$ cat config.mk
export PLATFORM = asap7
export DESIGN_NAME = pipe_ctrl_flat
export DESIGN_NICKNAME = d
export VERILOG_FILES = /design/src/rtl/pipe_ctrl_pkg.sv /design/src/rtl/pipe_ctrl_if.sv /design/src/rtl/pipe_ctrl_stall_encoder.sv /design/src/rtl/pipe_ctrl.sv /design/src/flat_wrapper.sv
export SDC_FILE = /design/constraint.sdc
export NUM_CORES = 1
export LEC_CHECK = 0
export ABC_AREA = 1
export ABC_CLOCK_PERIOD_IN_PS = 580
export BUFFER_PORTS_ARGS = -buffer_cell BUFx2_ASAP7_75t_R
export CAP_MARGIN = 15
export CORE_ASPECT_RATIO = 0.8
export CORE_UTILIZATION = 46
export CORNER = BC
export DETAILED_ROUTE_END_ITERATION = 10
export PLACE_DENSITY = 0.69
export SLEW_MARGIN = 20
export SYNTH_ARGS = -nofsm -noshare
export SYNTH_HDL_FRONTEND = slang
export SYNTH_SLANG_ARGS = --single-unit
$ cat constraint.sdc
# times in ps, capacitances in fF
create_clock -name clk -period 580 [get_ports clk]
set_input_delay 145 -clock clk [delete_from_list [all_inputs] [get_ports clk]]
set_output_delay 145 -clock clk [all_outputs]
set_load 5 [all_outputs]
$ cat src/rtl/pipe_ctrl_pkg.sv
// Shared pipeline-control definitions: stall masks, exception codes and the
// controller state encoding used by pipe_ctrl and its stall encoder.
package pipe_ctrl_pkg;

  // Stall masks: bit 0 = PC, 1 = IF/ID, 2 = ID/EX, 3 = EX/MEM, 4 = MEM/WB, 5 = WB
  localparam logic [5:0] STALL_NONE = 6'b000000;
  localparam logic [5:0] STALL_IF   = 6'b000011;
  localparam logic [5:0] STALL_ID   = 6'b000111;
  localparam logic [5:0] STALL_EX   = 6'b001111;
  localparam logic [5:0] STALL_MEM  = 6'b011111;
  localparam logic [5:0] STALL_ALL  = 6'b111111;

  localparam logic [31:0] EXC_ERET       = 32'h0000_000e;
  localparam logic [31:0] EXC_VECTOR_DEF = 32'h0000_0020;

  typedef enum logic [1:0] {
    ST_RUN      = 2'd0,
    ST_WAIT_MEM = 2'd1,
    ST_FREEZE   = 2'd2,
    ST_FLUSH    = 2'd3
  } pipe_state_t;

  // Redirect target for an accepted exception: ERET returns to EPC.
  function automatic logic [31:0] exc_target(input logic [31:0] excepttype,
                                             input logic [31:0] epc,
                                             input logic [31:0] vector,
                                             input logic [31:0] eret_code);
    return (excepttype == eret_code) ? epc : vector;
  endfunction

endpackage

$ cat src/rtl/pipe_ctrl_if.sv
// Handshake bundle between the pipeline stages and the central controller.
interface pipe_ctrl_if;
  logic        stallreq_if;
  logic        stallreq_id;
  logic        stallreq_ex;
  logic        stallreq_mem;
  logic [31:0] excepttype_i;
  logic [31:0] cp0_epc_i;
  logic [5:0]  stall;
  logic        flush;
  logic [31:0] new_pc;

  // master: the pipeline stages; slave: the controller
  modport master (
    output stallreq_if, stallreq_id, stallreq_ex, stallreq_mem, excepttype_i, cp0_epc_i,
    input  stall, flush, new_pc
  );

  modport slave (
    input  stallreq_if, stallreq_id, stallreq_ex, stallreq_mem, excepttype_i, cp0_epc_i,
    output stall, flush, new_pc
  );
endinterface

$ cat src/rtl/pipe_ctrl_stall_encoder.sv
// Priority encoder turning the four stage stall requests into a stall mask;
// the deepest requesting stage wins because it must hold everything upstream.
module stall_encoder
  import pipe_ctrl_pkg::*;
(
  input  logic       req_if,
  input  logic       req_id,
  input  logic       req_ex,
  input  logic       req_mem,
  output logic [5:0] mask
);

  always_comb begin
    mask = STALL_NONE;
    if (req_mem)     mask = STALL_MEM;
    else if (req_ex) mask = STALL_EX;
    else if (req_id) mask = STALL_ID;
    else if (req_if) mask = STALL_IF;
  end

endmodule

$ cat src/rtl/pipe_ctrl.sv
// Central pipeline controller: merges stall requests, sequences exception/ERET
// entry (freeze one cycle, then flush + redirect) and keeps stall/flush counters.
module pipe_ctrl
  import pipe_ctrl_pkg::*;
#(
  parameter logic [31:0] EXC_VECTOR = EXC_VECTOR_DEF,
  parameter logic [31:0] ERET_CODE  = EXC_ERET,
  parameter int          CNT_W      = 32
) (
  input  logic             clk,
  input  logic             rst,
  pipe_ctrl_if.slave       bus,
  output logic [CNT_W-1:0] stall_cycles,
  output logic [15:0]      flush_count
);

  pipe_state_t state, state_nx;
  logic [5:0]  req_mask;
  logic [5:0]  stall_mask;
  logic        flush_now;
  logic        capture;
  logic        has_exc;
  logic [31:0] target;

  function automatic logic [CNT_W-1:0] sat_inc_cnt(input logic [CNT_W-1:0] v);
    return (&v) ? v : v + {{(CNT_W-1){1'b0}}, 1'b1};
  endfunction

  function automatic logic [15:0] sat_inc16(input logic [15:0] v);
    return (&v) ? v : v + 16'd1;
  endfunction

  stall_encoder u_enc (
    .req_if  (bus.stallreq_if),
    .req_id  (bus.stallreq_id),
    .req_ex  (bus.stallreq_ex),
    .req_mem (bus.stallreq_mem),
    .mask    (req_mask)
  );

  assign has_exc = (bus.excepttype_i != 32'd0);

  always_comb begin
    state_nx   = state;
    stall_mask = req_mask;
    flush_now  = 1'b0;
    capture    = 1'b0;
    unique case (state)
      ST_RUN, ST_WAIT_MEM: begin
        // The faulting instruction's bus transaction always completes first.
        if (!has_exc) begin
          state_nx = ST_RUN;
        end else if (bus.stallreq_mem) begin
          state_nx = ST_WAIT_MEM;
        end else begin
          capture    = 1'b1;
          stall_mask = STALL_ALL;
          state_nx   = ST_FREEZE;
        end
      end
      ST_FREEZE: begin
        stall_mask = STALL_ALL;
        state_nx   = ST_FLUSH;
      end
      ST_FLUSH: begin
        stall_mask = STALL_NONE;
        flush_now  = 1'b1;
        state_nx   = ST_RUN;
      end
      default: begin
        state_nx = ST_RUN;
      end
    endcase
  end

  always_ff @(posedge clk) begin
    if (rst) state <= ST_RUN;
    else     state <= state_nx;
  end

  assign target = exc_target(bus.excepttype_i, bus.cp0_epc_i, EXC_VECTOR, ERET_CODE);

  always_ff @(posedge clk) begin
    if (rst)          bus.new_pc <= 32'd0;
    else if (capture) bus.new_pc <= target;
  end

  // Counters: stall cycles only while the pipe runs normally, flushes per pulse
  always_ff @(posedge clk) begin
    if (rst) begin
      stall_cycles <= '0;
      flush_count  <= 16'd0;
    end else begin
      if ((state == ST_RUN || state == ST_WAIT_MEM) && stall_mask[0])
        stall_cycles <= sat_inc_cnt(stall_cycles);
      if (flush_now)
        flush_count <= sat_inc16(flush_count);
    end
  end

  assign bus.stall = stall_mask;
  assign bus.flush = flush_now;

endmodule

$ cat src/flat_wrapper.sv
// flat-port wrapper written by rule: the top's interface ports become plain ports
module pipe_ctrl_flat import pipe_ctrl_pkg::*;
#(
  parameter logic [31:0] EXC_VECTOR = EXC_VECTOR_DEF,
  parameter logic [31:0] ERET_CODE  = EXC_ERET,
  parameter int          CNT_W      = 32
)
  (clk, rst, stall_cycles, flush_count, bus_stallreq_if, bus_stallreq_id, bus_stallreq_ex, bus_stallreq_mem, bus_excepttype_i, bus_cp0_epc_i, bus_stall, bus_flush, bus_new_pc);
  pipe_ctrl_if bus_i ();
  input  logic clk;
  input  logic rst;
  output logic [CNT_W-1:0] stall_cycles;
  output logic [15:0] flush_count;
  input wire logic [$bits(bus_i.stallreq_if)-1:0] bus_stallreq_if;
  input wire logic [$bits(bus_i.stallreq_id)-1:0] bus_stallreq_id;
  input wire logic [$bits(bus_i.stallreq_ex)-1:0] bus_stallreq_ex;
  input wire logic [$bits(bus_i.stallreq_mem)-1:0] bus_stallreq_mem;
  input wire logic [$bits(bus_i.excepttype_i)-1:0] bus_excepttype_i;
  input wire logic [$bits(bus_i.cp0_epc_i)-1:0] bus_cp0_epc_i;
  output wire logic [$bits(bus_i.stall)-1:0] bus_stall;
  output wire logic [$bits(bus_i.flush)-1:0] bus_flush;
  output wire logic [$bits(bus_i.new_pc)-1:0] bus_new_pc;
  assign bus_i.stallreq_if = bus_stallreq_if;
  assign bus_i.stallreq_id = bus_stallreq_id;
  assign bus_i.stallreq_ex = bus_stallreq_ex;
  assign bus_i.stallreq_mem = bus_stallreq_mem;
  assign bus_i.excepttype_i = bus_excepttype_i;
  assign bus_i.cp0_epc_i = bus_cp0_epc_i;
  assign bus_stall = bus_i.stall;
  assign bus_flush = bus_i.flush;
  assign bus_new_pc = bus_i.new_pc;
  pipe_ctrl #(.EXC_VECTOR(EXC_VECTOR), .ERET_CODE(ERET_CODE), .CNT_W(CNT_W)) u_core (.clk(clk), .rst(rst), .bus(bus_i), .stall_cycles(stall_cycles), .flush_count(flush_count));
endmodule
==> impl_metrics.tcl, run 1 <==
set metrics [dict create \
    status "complete, no violations" \
    whs_endpoint "u_core.flush_count[15]$_SDFFE_PP0P_" \
    final_nets 890 \
    grt_pass1_wl_um 2580 \
    startpoint_type "input port" \
    cp_slowest_cell "NAND2x1" \
    r2r_end "u_core.stall_cycles[2]$_SDFFE_PP0P_" \
    post_cts_resized 0 \
    dp_hpwl_um 1258 \
    postCtsSetupBuffers 0 \
    cts_max_level 3 \
    fmax_mhz 2252 \
    clk_latency_ps 50 \
    min_path_type "reg2reg" \
    multiInputGateArea_um2 46.09 \
    cts_tree "built" \
    synth_flop_cell "DFFHQNx1" \
    hold_violations 0 \
    hold_buffers 0 \
    wl_per_cell_um 1.754 \
    synth_cell_type_count 26 \
    fin_crit_ps 444.0 \
    rrSetupSlack_ps 283 \
    power_density_mw_per_mm2 5178 \
    ant_nets 0 \
    start_util 0.4720 \
    arrival_ps 299 \
    first_pass_iters 4 \
    boundaryPins 157 \
    path_cells "BUFx2 -> NOR2x1 -> NAND2x1 -> NOR2x1 -> NAND2x1 -> INVx1 -> NAND2x1 -> INVx1 -> AND3x1 -> AOI21x1 -> BUFx2" \
    clk_pin_slew_ps 21 \
    setup_tns_ps 0 \
    drt_iter0_drc 68 \
    drc 0 \
    avgSynthCellArea_um2 0.1137 \
    worst-setup-path-type "in2out" \
    syn-cell-area_um2 77.17 \
    cts_buffers 9 \
    die_height_um 13.59 \
    gp_congestion 0.5583 \
    worst-path-buf-inv 4 \
    diodes 0 \
    io_buffers 156 \
    synth_area_leaders "DFFHQNx1 31%, NOR2x1 19%, AOI21x1 12%" \
    worst_pin_slew_ps 232.2 \
    final_max_slew_viol_count 0 \
    clock-root-buffer "BUFx4" \
    gr-total-overflow 0 \
    reg2reg_from "u_core.stall_cycles[0]$_SDFFE_PP0P_" \
    yosys-top-cells-count "165 x NOR2x1, 103 x INVx1, 82 x DFFHQNx1, 82 x NAND2x1, 79 x AOI21x1" \
    wirelength_um 1594 \
    placed_cell_area_um2 89.05 \
    slew_headroom 0.2744 \
    finalClockSkew_ps 3.267 \
    synth-seq-cells 82 \
    end_kind "output port" \
    cp.required_ps 435 \
    fill_cells 896 \
    yosysSeqAreaShare 0.3098 \
    utilization 0.5607 \
    vias_per_cell 6.205 \
    die-area_um2 223.9 \
    cpPeakStageDelay_ps 22 \
    crit_fanout 5 \
    synth_top_area_frac 0.3098 \
    critical_path.top_delay_family "simple AND/OR/NAND/NOR gates" \
    synth_most_common_cell "NOR2x1" \
    clkSinkCount 82 \
    yosys.area.top_type "DFFHQNx1" \
    num_vias 5640 \
    rsz0062_at_grt "no" \
    holdPathStages 1 \
    path_common_cell "NAND2x1" \
    grt_pass1_vias 5634 \
    syn_inst 679 \
    track_usage 0.08873 \
    grt_max_degree 58 \
    vdd_drop_max_v 0.001952 \
    coreArea_um2 163.5 \
    finalCritPeriodShare 0.7655 \
    leakage_nw 52.72 \
    dieWidth_um 16.48 \
    synth_warnings 1 \
    final-seq-area_um2 23.91 \
    row_count 42 \
    hp-start "u_core.flush_count[15]$_SDFFE_PP0P_" \
    synth_fp_nets 749 \
    drv_cap 0 \
    setup_viol 0 \
    finalInstanceArea_um2 91.68 \
    clk_path_buf_depth 2 \
    drive_above_1_share 0.2630 \
    synthToLayoutAreaGrowth_pct 18.80 \
    reg2regPathDepth 8 \
    synth-async-reset-ratio 0 \
]
final cells by class:
type / count / share of cell area
inverters: 105 / 0.05041
clock inverters: 6 / 0.01606
repair buffers: 160 / 0.1307
multi-input cells: 462 / 0.5027
clock buffers: 10 / 0.01256
well taps: 84 / 0.02672
flip-flops and latches: 82 / 0.2608
routing by layer:
layer	GRT usage	wire length, µm
M6	0	0
M4	0.04388	166
M3	0.1585	691
M2	0.2028	641
M7	0	0
M5	0.03200	95
cells in the final DEF (no fill, tap or decap), types with 2 or more instances in the layout:
cell / synthesis / final
AND2x2: 7 / 7
AND3x1: 11 / 11
AND4x1: 4 / 4
AO21x1: 49 / 49
AOI21x1: 79 / 79
BUFx12: 0 / 2
BUFx2: 21 / 156
BUFx3: 3 / 2
BUFx4: 0 / 9
CKINVDCx5p33: 0 / 4
DFFHQNx1: 82 / 82
INVx1: 103 / 103
INVx2: 2 / 2
NAND2x1: 82 / 81
NAND2x2: 4 / 5
NAND3x1: 5 / 5
NOR2x1: 165 / 165
NOR2x2: 8 / 8
NOR3x1: 8 / 8
OA21x2: 3 / 3
OAI21x1: 18 / 18
OR2x2: 2 / 2
OR4x1: 2 / 2
XOR2x2: 12 / 12
where the power goes:
part           switching, W  internal, W   total, W
combinational     0.0000576    0.0000404  0.0000980
sequential       0.00000600     0.000222   0.000228
clock             0.0000908    0.0000582   0.000149
registers in the layout, indices dropped and copies added (netlist names):
register / count
u_core.bus.new_pc: 32
u_core.stall_cycles: 32
u_core.flush_count: 16
u_core.state: 2
how the worst max path moves through the flow:
stage / endpoint / slack [ps] / startpoint / cells after the start
after floorplan: bus_stall[1] / 121 / bus_excepttype_i[6] / 9
after global placement: bus_stall[2] / 141 / bus_excepttype_i[6] / 11
after detailed placement: bus_stall[2] / 136 / bus_excepttype_i[6] / 11
after CTS: bus_stall[2] / 136 / bus_excepttype_i[6] / 11
after global routing: bus_stall[2] / 127 / bus_excepttype_i[6] / 11
final: bus_stall[2] / 136 / bus_excepttype_i[6] / 11
logic make-up (layout without fill, tap and decap cells):
group                  after synthesis  in the layout  synth area share
XOR/XNOR                            13             13           0.02702
buffers and inverters              135            281           0.09371
flip-flops                          82             82            0.3098
AO/OA/AOI/OAI                      149            149            0.2061
AND/OR/NAND/NOR                    300            300            0.3633
worst reg2reg max path, stage by stage, from the launching register on:
cell,delay (ps)
DFFHQNx1,54
NOR2x2,20
NAND2x2,19
NOR2x2,20
NAND2x2,21
NOR2x2,51
AOI21x1,72
OAI21x1,22
NOR2x2,10
stage by stage:
stage | cells | setup WS, ps | hold WS, ps | power (W)
after floorplan | 679 | 121.0 | 35.37 | 0.0003075
final | 909 | 136.0 | 37.02 | 0.0004747
after detailed placement | 893 | 136.0 | 37.51 | 0.0003343
after CTS | 909 | 135.8 | 37.60 | 0.0004774
after global routing | 909 | 127.1 | 39.95 | 0.0004878
after global placement | 891 | 140.6 | 36.25 | 0.0003333
Note: power is estimated with default switching activity, not from simulation.
==> run 2, diff against run 1 <==
--- a/config.mk
+++ b/config.mk
@@ -6,7 +6,7 @@
 export NUM_CORES = 1
 export LEC_CHECK = 0
 export ABC_AREA = 1
-export ABC_CLOCK_PERIOD_IN_PS = 580
+export ABC_CLOCK_PERIOD_IN_PS = 450
 export BUFFER_PORTS_ARGS = -buffer_cell BUFx2_ASAP7_75t_R
 export CAP_MARGIN = 15
 export CORE_ASPECT_RATIO = 0.8
==> constraint.sdc (replaced) <==
# times in ps, capacitances in fF
create_clock -name clk -period 450 [get_ports clk]
set_input_delay 112.5 -clock clk [delete_from_list [all_inputs] [get_ports clk]]
set_output_delay 112.5 -clock clk [all_outputs]
set_load 5 [all_outputs]
==> run 2 against run 1 <==
- worst setup slack worse by 62 ps
- die area stayed put
- total power is 30% higher
- largest cell class unchanged
- highest routed layer unchanged
==> impl_metrics.tcl, run 2 (synthesis results as in run 1) <==
set metrics [dict create \
    cts_max_level 3 \
    coreArea_um2 163.5 \
    clkSinkCount 82 \
    min_path_type "reg2reg" \
    hold_violations 0 \
    setup_viol 0 \
    diodes 0 \
    die-area_um2 223.9 \
    clk_pin_slew_ps 21 \
    placed_cell_area_um2 89.00 \
    cts_tree "built" \
    final_max_slew_viol_count 0 \
    wl_per_cell_um 1.744 \
    gp_congestion 0.5548 \
    final_common_cell "NOR2x1" \
    post_cts_resized 0 \
    drc 0 \
    track_usage 0.08787 \
    start_util 0.4720 \
    fmax_mhz 2658 \
    end_kind "output port" \
    m4WireLength_um 180 \
    fill_cells 927 \
    m2_length_um 621 \
    first_pass_iters 4 \
    worst-setup-path-type "in2out" \
    final-seq-area_um2 23.91 \
    path_cells "BUFx2 -> NOR2x1 -> NAND2x1 -> NOR2x1 -> NAND2x1 -> INVx1 -> NAND2x1 -> INVx1 -> AND3x1 -> AOI21x1 -> BUFx2" \
    wirelength_um 1587 \
    startpoint_type "input port" \
    power_density_mw_per_mm2 6735 \
    ant_nets 0 \
    clock-root-buffer "BUFx4" \
    finalInstanceArea_um2 91.30 \
    boundaryPins 157 \
    clk_latency_ps 49 \
    wl_m3_um 687 \
    cp.required_ps 338 \
    synthToLayoutAreaGrowth_pct 18.31 \
    rsz0062_at_grt "no" \
    vdd_drop_max_v 0.002816 \
    cp_slowest_cell "BUFx2" \
    row_count 42 \
    grt_max_degree 69 \
    layout_common_cells "165 x NOR2x1, 156 x BUFx2, 103 x INVx1" \
    postCtsSetupBuffers 0 \
    drv_cap 0 \
    hold_slack_ps 37.20 \
    grt_pass1_wl_um 2553 \
    status "complete, no violations" \
    vias_per_cell 6.256 \
    cts_buffers 9 \
    gr-total-overflow 0 \
    dieWidth_um 16.48 \
    finalClockSkew_ps 3.082 \
    leakage_nw 52.60 \
    grt_pass1_vias 5667 \
    cpPeakStageDelay_ps 21 \
    clk_path_buf_depth 2 \
    setup_tns_ps 0 \
    worst_pin_slew_ps 154.3 \
    path_common_cell "NAND2x1" \
    drt_iter0_drc 100 \
    final_nets 891 \
    reg_top3 "u_core.bus.new_pc (32), u_core.stall_cycles (32), u_core.flush_count (16)" \
    dp_hpwl_um 1261 \
    finalCritPeriodShare 0.8359 \
    crit_fanout 5 \
    multiInputGateArea_um2 46.09 \
    hold_buffers 0 \
    die_height_um 13.59 \
    total_power_w 0.0006149 \
    io_buffers 156 \
    drive_above_1_share 0.2639 \
    slew_headroom 0.5179 \
    fin_crit_ps 376.2 \
    arrival_ps 264 \
    num_vias 5693 \
]
[run 2: per-layer routing]
layer | GRT usage | share of wire | vias to the layer above
M7 | 0 | 0 | -
M6 | 0 | 0 | 0
M5 | 0.03144 | 0.061 | 0
M4 | 0.04620 | 0.11 | 111
M3 | 0.1602 | 0.43 | 285
M2 | 0.1947 | 0.39 | 2922
M1 | - | - | 2375
[run 2: per-stage QoR]
stage               utilization  cells  setup WS [ps]
global route             0.5584    910          65.29
detailed placement       0.5443    894          73.06
finish                   0.5584    910          73.83
floorplan                     -    679          56.00
global placement         0.5443    894          75.58
CTS                      0.5584    910          73.21
[run 2: cell type report]
cell class	instances	area share
multi-input combinational	462	0.5048
clock inverter	5	0.01006
tap	84	0.02683
clock buffer	11	0.01517
sequential	82	0.2619
inverter	105	0.05062
timing repair buffer	161	0.1306
[run 2: power by group]
| group | internal [W] | switching (W) |
|---|---|---|
| Sequential | 0.000286 | 0.00000771 |
| Clock | 0.0000869 | 0.000112 |
| Combinational | 0.0000484 | 0.0000744 |
| Total | 0.000421 | 0.000194 |
[run 2: worst paths after layout]
path	from	end	slack, ps	cells after the start
worst min-delay path	u_core.flush_count[15]$_SDFFE_PP0P_	u_core.flush_count[15]$_SDFFE_PP0P_	37	1
worst min register to register	u_core.flush_count[15]$_SDFFE_PP0P_	u_core.flush_count[15]$_SDFFE_PP0P_	37	1
worst max-delay path	bus_excepttype_i[6]	bus_stall[2]	74	11
worst max register to register	u_core.stall_cycles[0]$_SDFFE_PP0P_	u_core.stall_cycles[3]$_SDFFE_PP0P_	149	8
[run 2: worst max-delay path, delay by kind of cell]
family	cells	cell delay (ps)
buffers and inverters	4	56
AOI/OAI and AO/OA	1	9
and+or+nand+nor	6	84
==> run 3, diff against run 2 <==
--- a/config.mk
+++ b/config.mk
@@ -6,14 +6,14 @@
 export NUM_CORES = 1
 export LEC_CHECK = 0
 export ABC_AREA = 1
-export ABC_CLOCK_PERIOD_IN_PS = 450
+export ABC_CLOCK_PERIOD_IN_PS = 310
 export BUFFER_PORTS_ARGS = -buffer_cell BUFx2_ASAP7_75t_R
 export CAP_MARGIN = 15
 export CORE_ASPECT_RATIO = 0.8
 export CORE_UTILIZATION = 46
 export CORNER = BC
 export DETAILED_ROUTE_END_ITERATION = 10
-export PLACE_DENSITY = 0.69
+export PLACE_DENSITY = 0.71
 export SLEW_MARGIN = 20
 export SYNTH_ARGS = -nofsm -noshare
 export SYNTH_HDL_FRONTEND = slang
==> constraint.sdc (replaced) <==
# times in ps, capacitances in fF
create_clock -name clk -period 310 [get_ports clk]
set_input_delay 77.5 -clock clk [delete_from_list [all_inputs] [get_ports clk]]
set_output_delay 77.5 -clock clk [all_outputs]
set_load 5 [all_outputs]
==> run 3 against run 2 <==
- final cell count is 0.22% higher
- sequential share of layout area is 0.088 points higher
- utilization is 0.19 points lower
- non-clock buffer count increased by 3
- worst hold slack worse by 0.30 ps
- routed wire length decreased by 3.3%
- count of clock-buffer cells in the layout unchanged
- first-iteration DRC count down 54%
- die area did not move
- largest power group unchanged
- highest routed layer unchanged
==> impl_metrics.tcl, run 3 (synthesis results as in run 1) <==
set metrics [dict create \
    status "complete, no violations" \
    hold_violations 0 \
    setup_viol 0 \
    post_cts_resized 0 \
    num_vias 5648 \
    die_height_um 13.59 \
    wirelength_um 1535 \
    drt_iter0_drc 46 \
    vdd_drop_max_v 0.003173 \
    diodes 0 \
    hold_slack_ps 36.90 \
    clkSinkCount 82 \
    postCtsSetupBuffers 0 \
    grt_max_degree 69 \
    cts_tree "built" \
    min_path_type "reg2reg" \
    rsz0062_at_grt "no" \
    io_buffers 156 \
    worst_pin_slew_ps 140.9 \
    wl_per_cell_um 1.683 \
    seqPwrFrac 0.499 \
    cp.required_ps 233 \
    finalCritPeriodShare 0.9482 \
    dp_hpwl_um 1214 \
    clock-root-buffer "BUFx4" \
    holdPathStages 1 \
    drc 0 \
    dr.max_layer_used "M5" \
    worst-setup-path-type "reg2out" \
    boundaryPins 157 \
    cts_buffers 9 \
    first_pass_iters 4 \
    switching_power_w 0.0002653 \
    grt_pass1_wl_um 2550 \
    slew_headroom 0.5596 \
    ant_nets 0 \
    power_density_mw_per_mm2 9401 \
    swShare 0.3101 \
    final_max_slew_viol_count 0 \
    final_nets 894 \
    clk_pin_slew_ps 20 \
    rrSetupSlack_ps 53 \
    crit_fanout 6 \
    startpoint_type "flop" \
    hold_buffers 0 \
    drive_above_1_share 0.2681 \
    leakage_nw 52.94 \
    cts_max_level 3 \
    gp_congestion 0.5896 \
    gr-total-overflow 0 \
    grt_pass1_vias 5636 \
    arrival_ps 216 \
    row_count 42 \
    layout_common_cells "165 x NOR2x1, 157 x BUFx2, 103 x INVx1" \
    finalClockSkew_ps 4.074 \
    final_common_cell "NOR2x1" \
    vias_per_cell 6.193 \
    end_kind "output port" \
    fmax_mhz 3402 \
    placed_cell_area_um2 89.45 \
    dieWidth_um 16.48 \
    reg_top3 "u_core.bus.new_pc (32), u_core.stall_cycles (32), u_core.flush_count (16)" \
    total_power_w 0.0008554 \
    wl_m3_um 674 \
    fin_crit_ps 293.9 \
    clk_latency_ps 49 \
    m4WireLength_um 201 \
    coreArea_um2 163.5 \
    reg2regPathDepth 9 \
    p_int_w 0.0005901 \
    r2r_end "u_core.stall_cycles[19]$_SDFFE_PP0P_" \
    track_usage 0.08775 \
    drv_cap 0 \
    finalInstanceArea_um2 90.99 \
    clockPowerShare 0.291 \
    setup_tns_ps 0 \
    die-area_um2 223.9 \
    start_util 0.4720 \
    synthToLayoutAreaGrowth_pct 17.91 \
    fill_cells 911 \
    clk_path_buf_depth 2 \
    reg2reg_from "u_core.stall_cycles[0]$_SDFFE_PP0P_" \
    hp-start "u_core.flush_count[15]$_SDFFE_PP0P_" \
    whs_endpoint "u_core.flush_count[15]$_SDFFE_PP0P_" \
    p_comb_frac 0.210 \
    m2_length_um 592 \
]
run 3: cell types whose count changed in the layout (fill, tap and decap cells not counted), sizes merged:
cell / delta
BUF: +3
CKINVDC: -2
INV: +1
run 3: area by class of cell:
class                      count  area (µm²)  share of cell area
multi-input combinational    462       46.16              0.5073
sequential                    82       23.91              0.2628
timing repair buffer         164       12.31              0.1352
inverter                     105       4.622             0.05079
tap                           84       2.449             0.02692
clock buffer                  11       1.225             0.01346
clock inverter                 4      0.3208            0.003525
run 3: power by group through the flow:
stage / clock network (W) / logic, W / registers (W)
floorplan: 0 / 0.000136 / 0.000440
global placement: 0 / 0.000179 / 0.000442
detailed placement: 0 / 0.000180 / 0.000442
CTS: 0.000254 / 0.000181 / 0.000427
global route: 0.000267 / 0.000188 / 0.000427
finish: 0.000249 / 0.000180 / 0.000427
run 3: worst max-delay path by stage:
stage | from | endpoint | slack, ps
final | u_core.state[1]$_SDFF_PP0_ | bus_stall[0] | 16
after global routing | u_core.state[1]$_SDFF_PP0_ | bus_stall[1] | 6
after CTS | u_core.state[1]$_SDFF_PP0_ | bus_stall[1] | 14
after detailed placement | bus_excepttype_i[6] | bus_stall[2] | 18
after global placement | bus_excepttype_i[6] | bus_stall[2] | 19
after floorplan | bus_excepttype_i[6] | bus_stall[1] | 7
run 3: through the flow:
step           instances  setup slack (ps)    util
3_3_place_gp         897             19.32  0.5471
5_1_grt              912             5.786  0.5565
2_1_floorplan        679             7.008       -
4_1_cts              912             14.20  0.5565
3_5_place_dp         897             17.85  0.5471
6_report             912             16.06  0.5565
run 3: worst max-delay path, stage by stage, from the launching register on:
cell and delay (ps):
DFFHQNx1 58, INVx1 25, NOR2x1 18, INVx1 17, NAND2x2 9, AO21x2 20, BUFx2 20
run 3: routing by layer:
metal  up-vias  GRT usage
M1        2380          -
M2        2870     0.1887
M3         304     0.1596
M4          94    0.05637
M5           0    0.02769
M6           0          0
M7           -          0
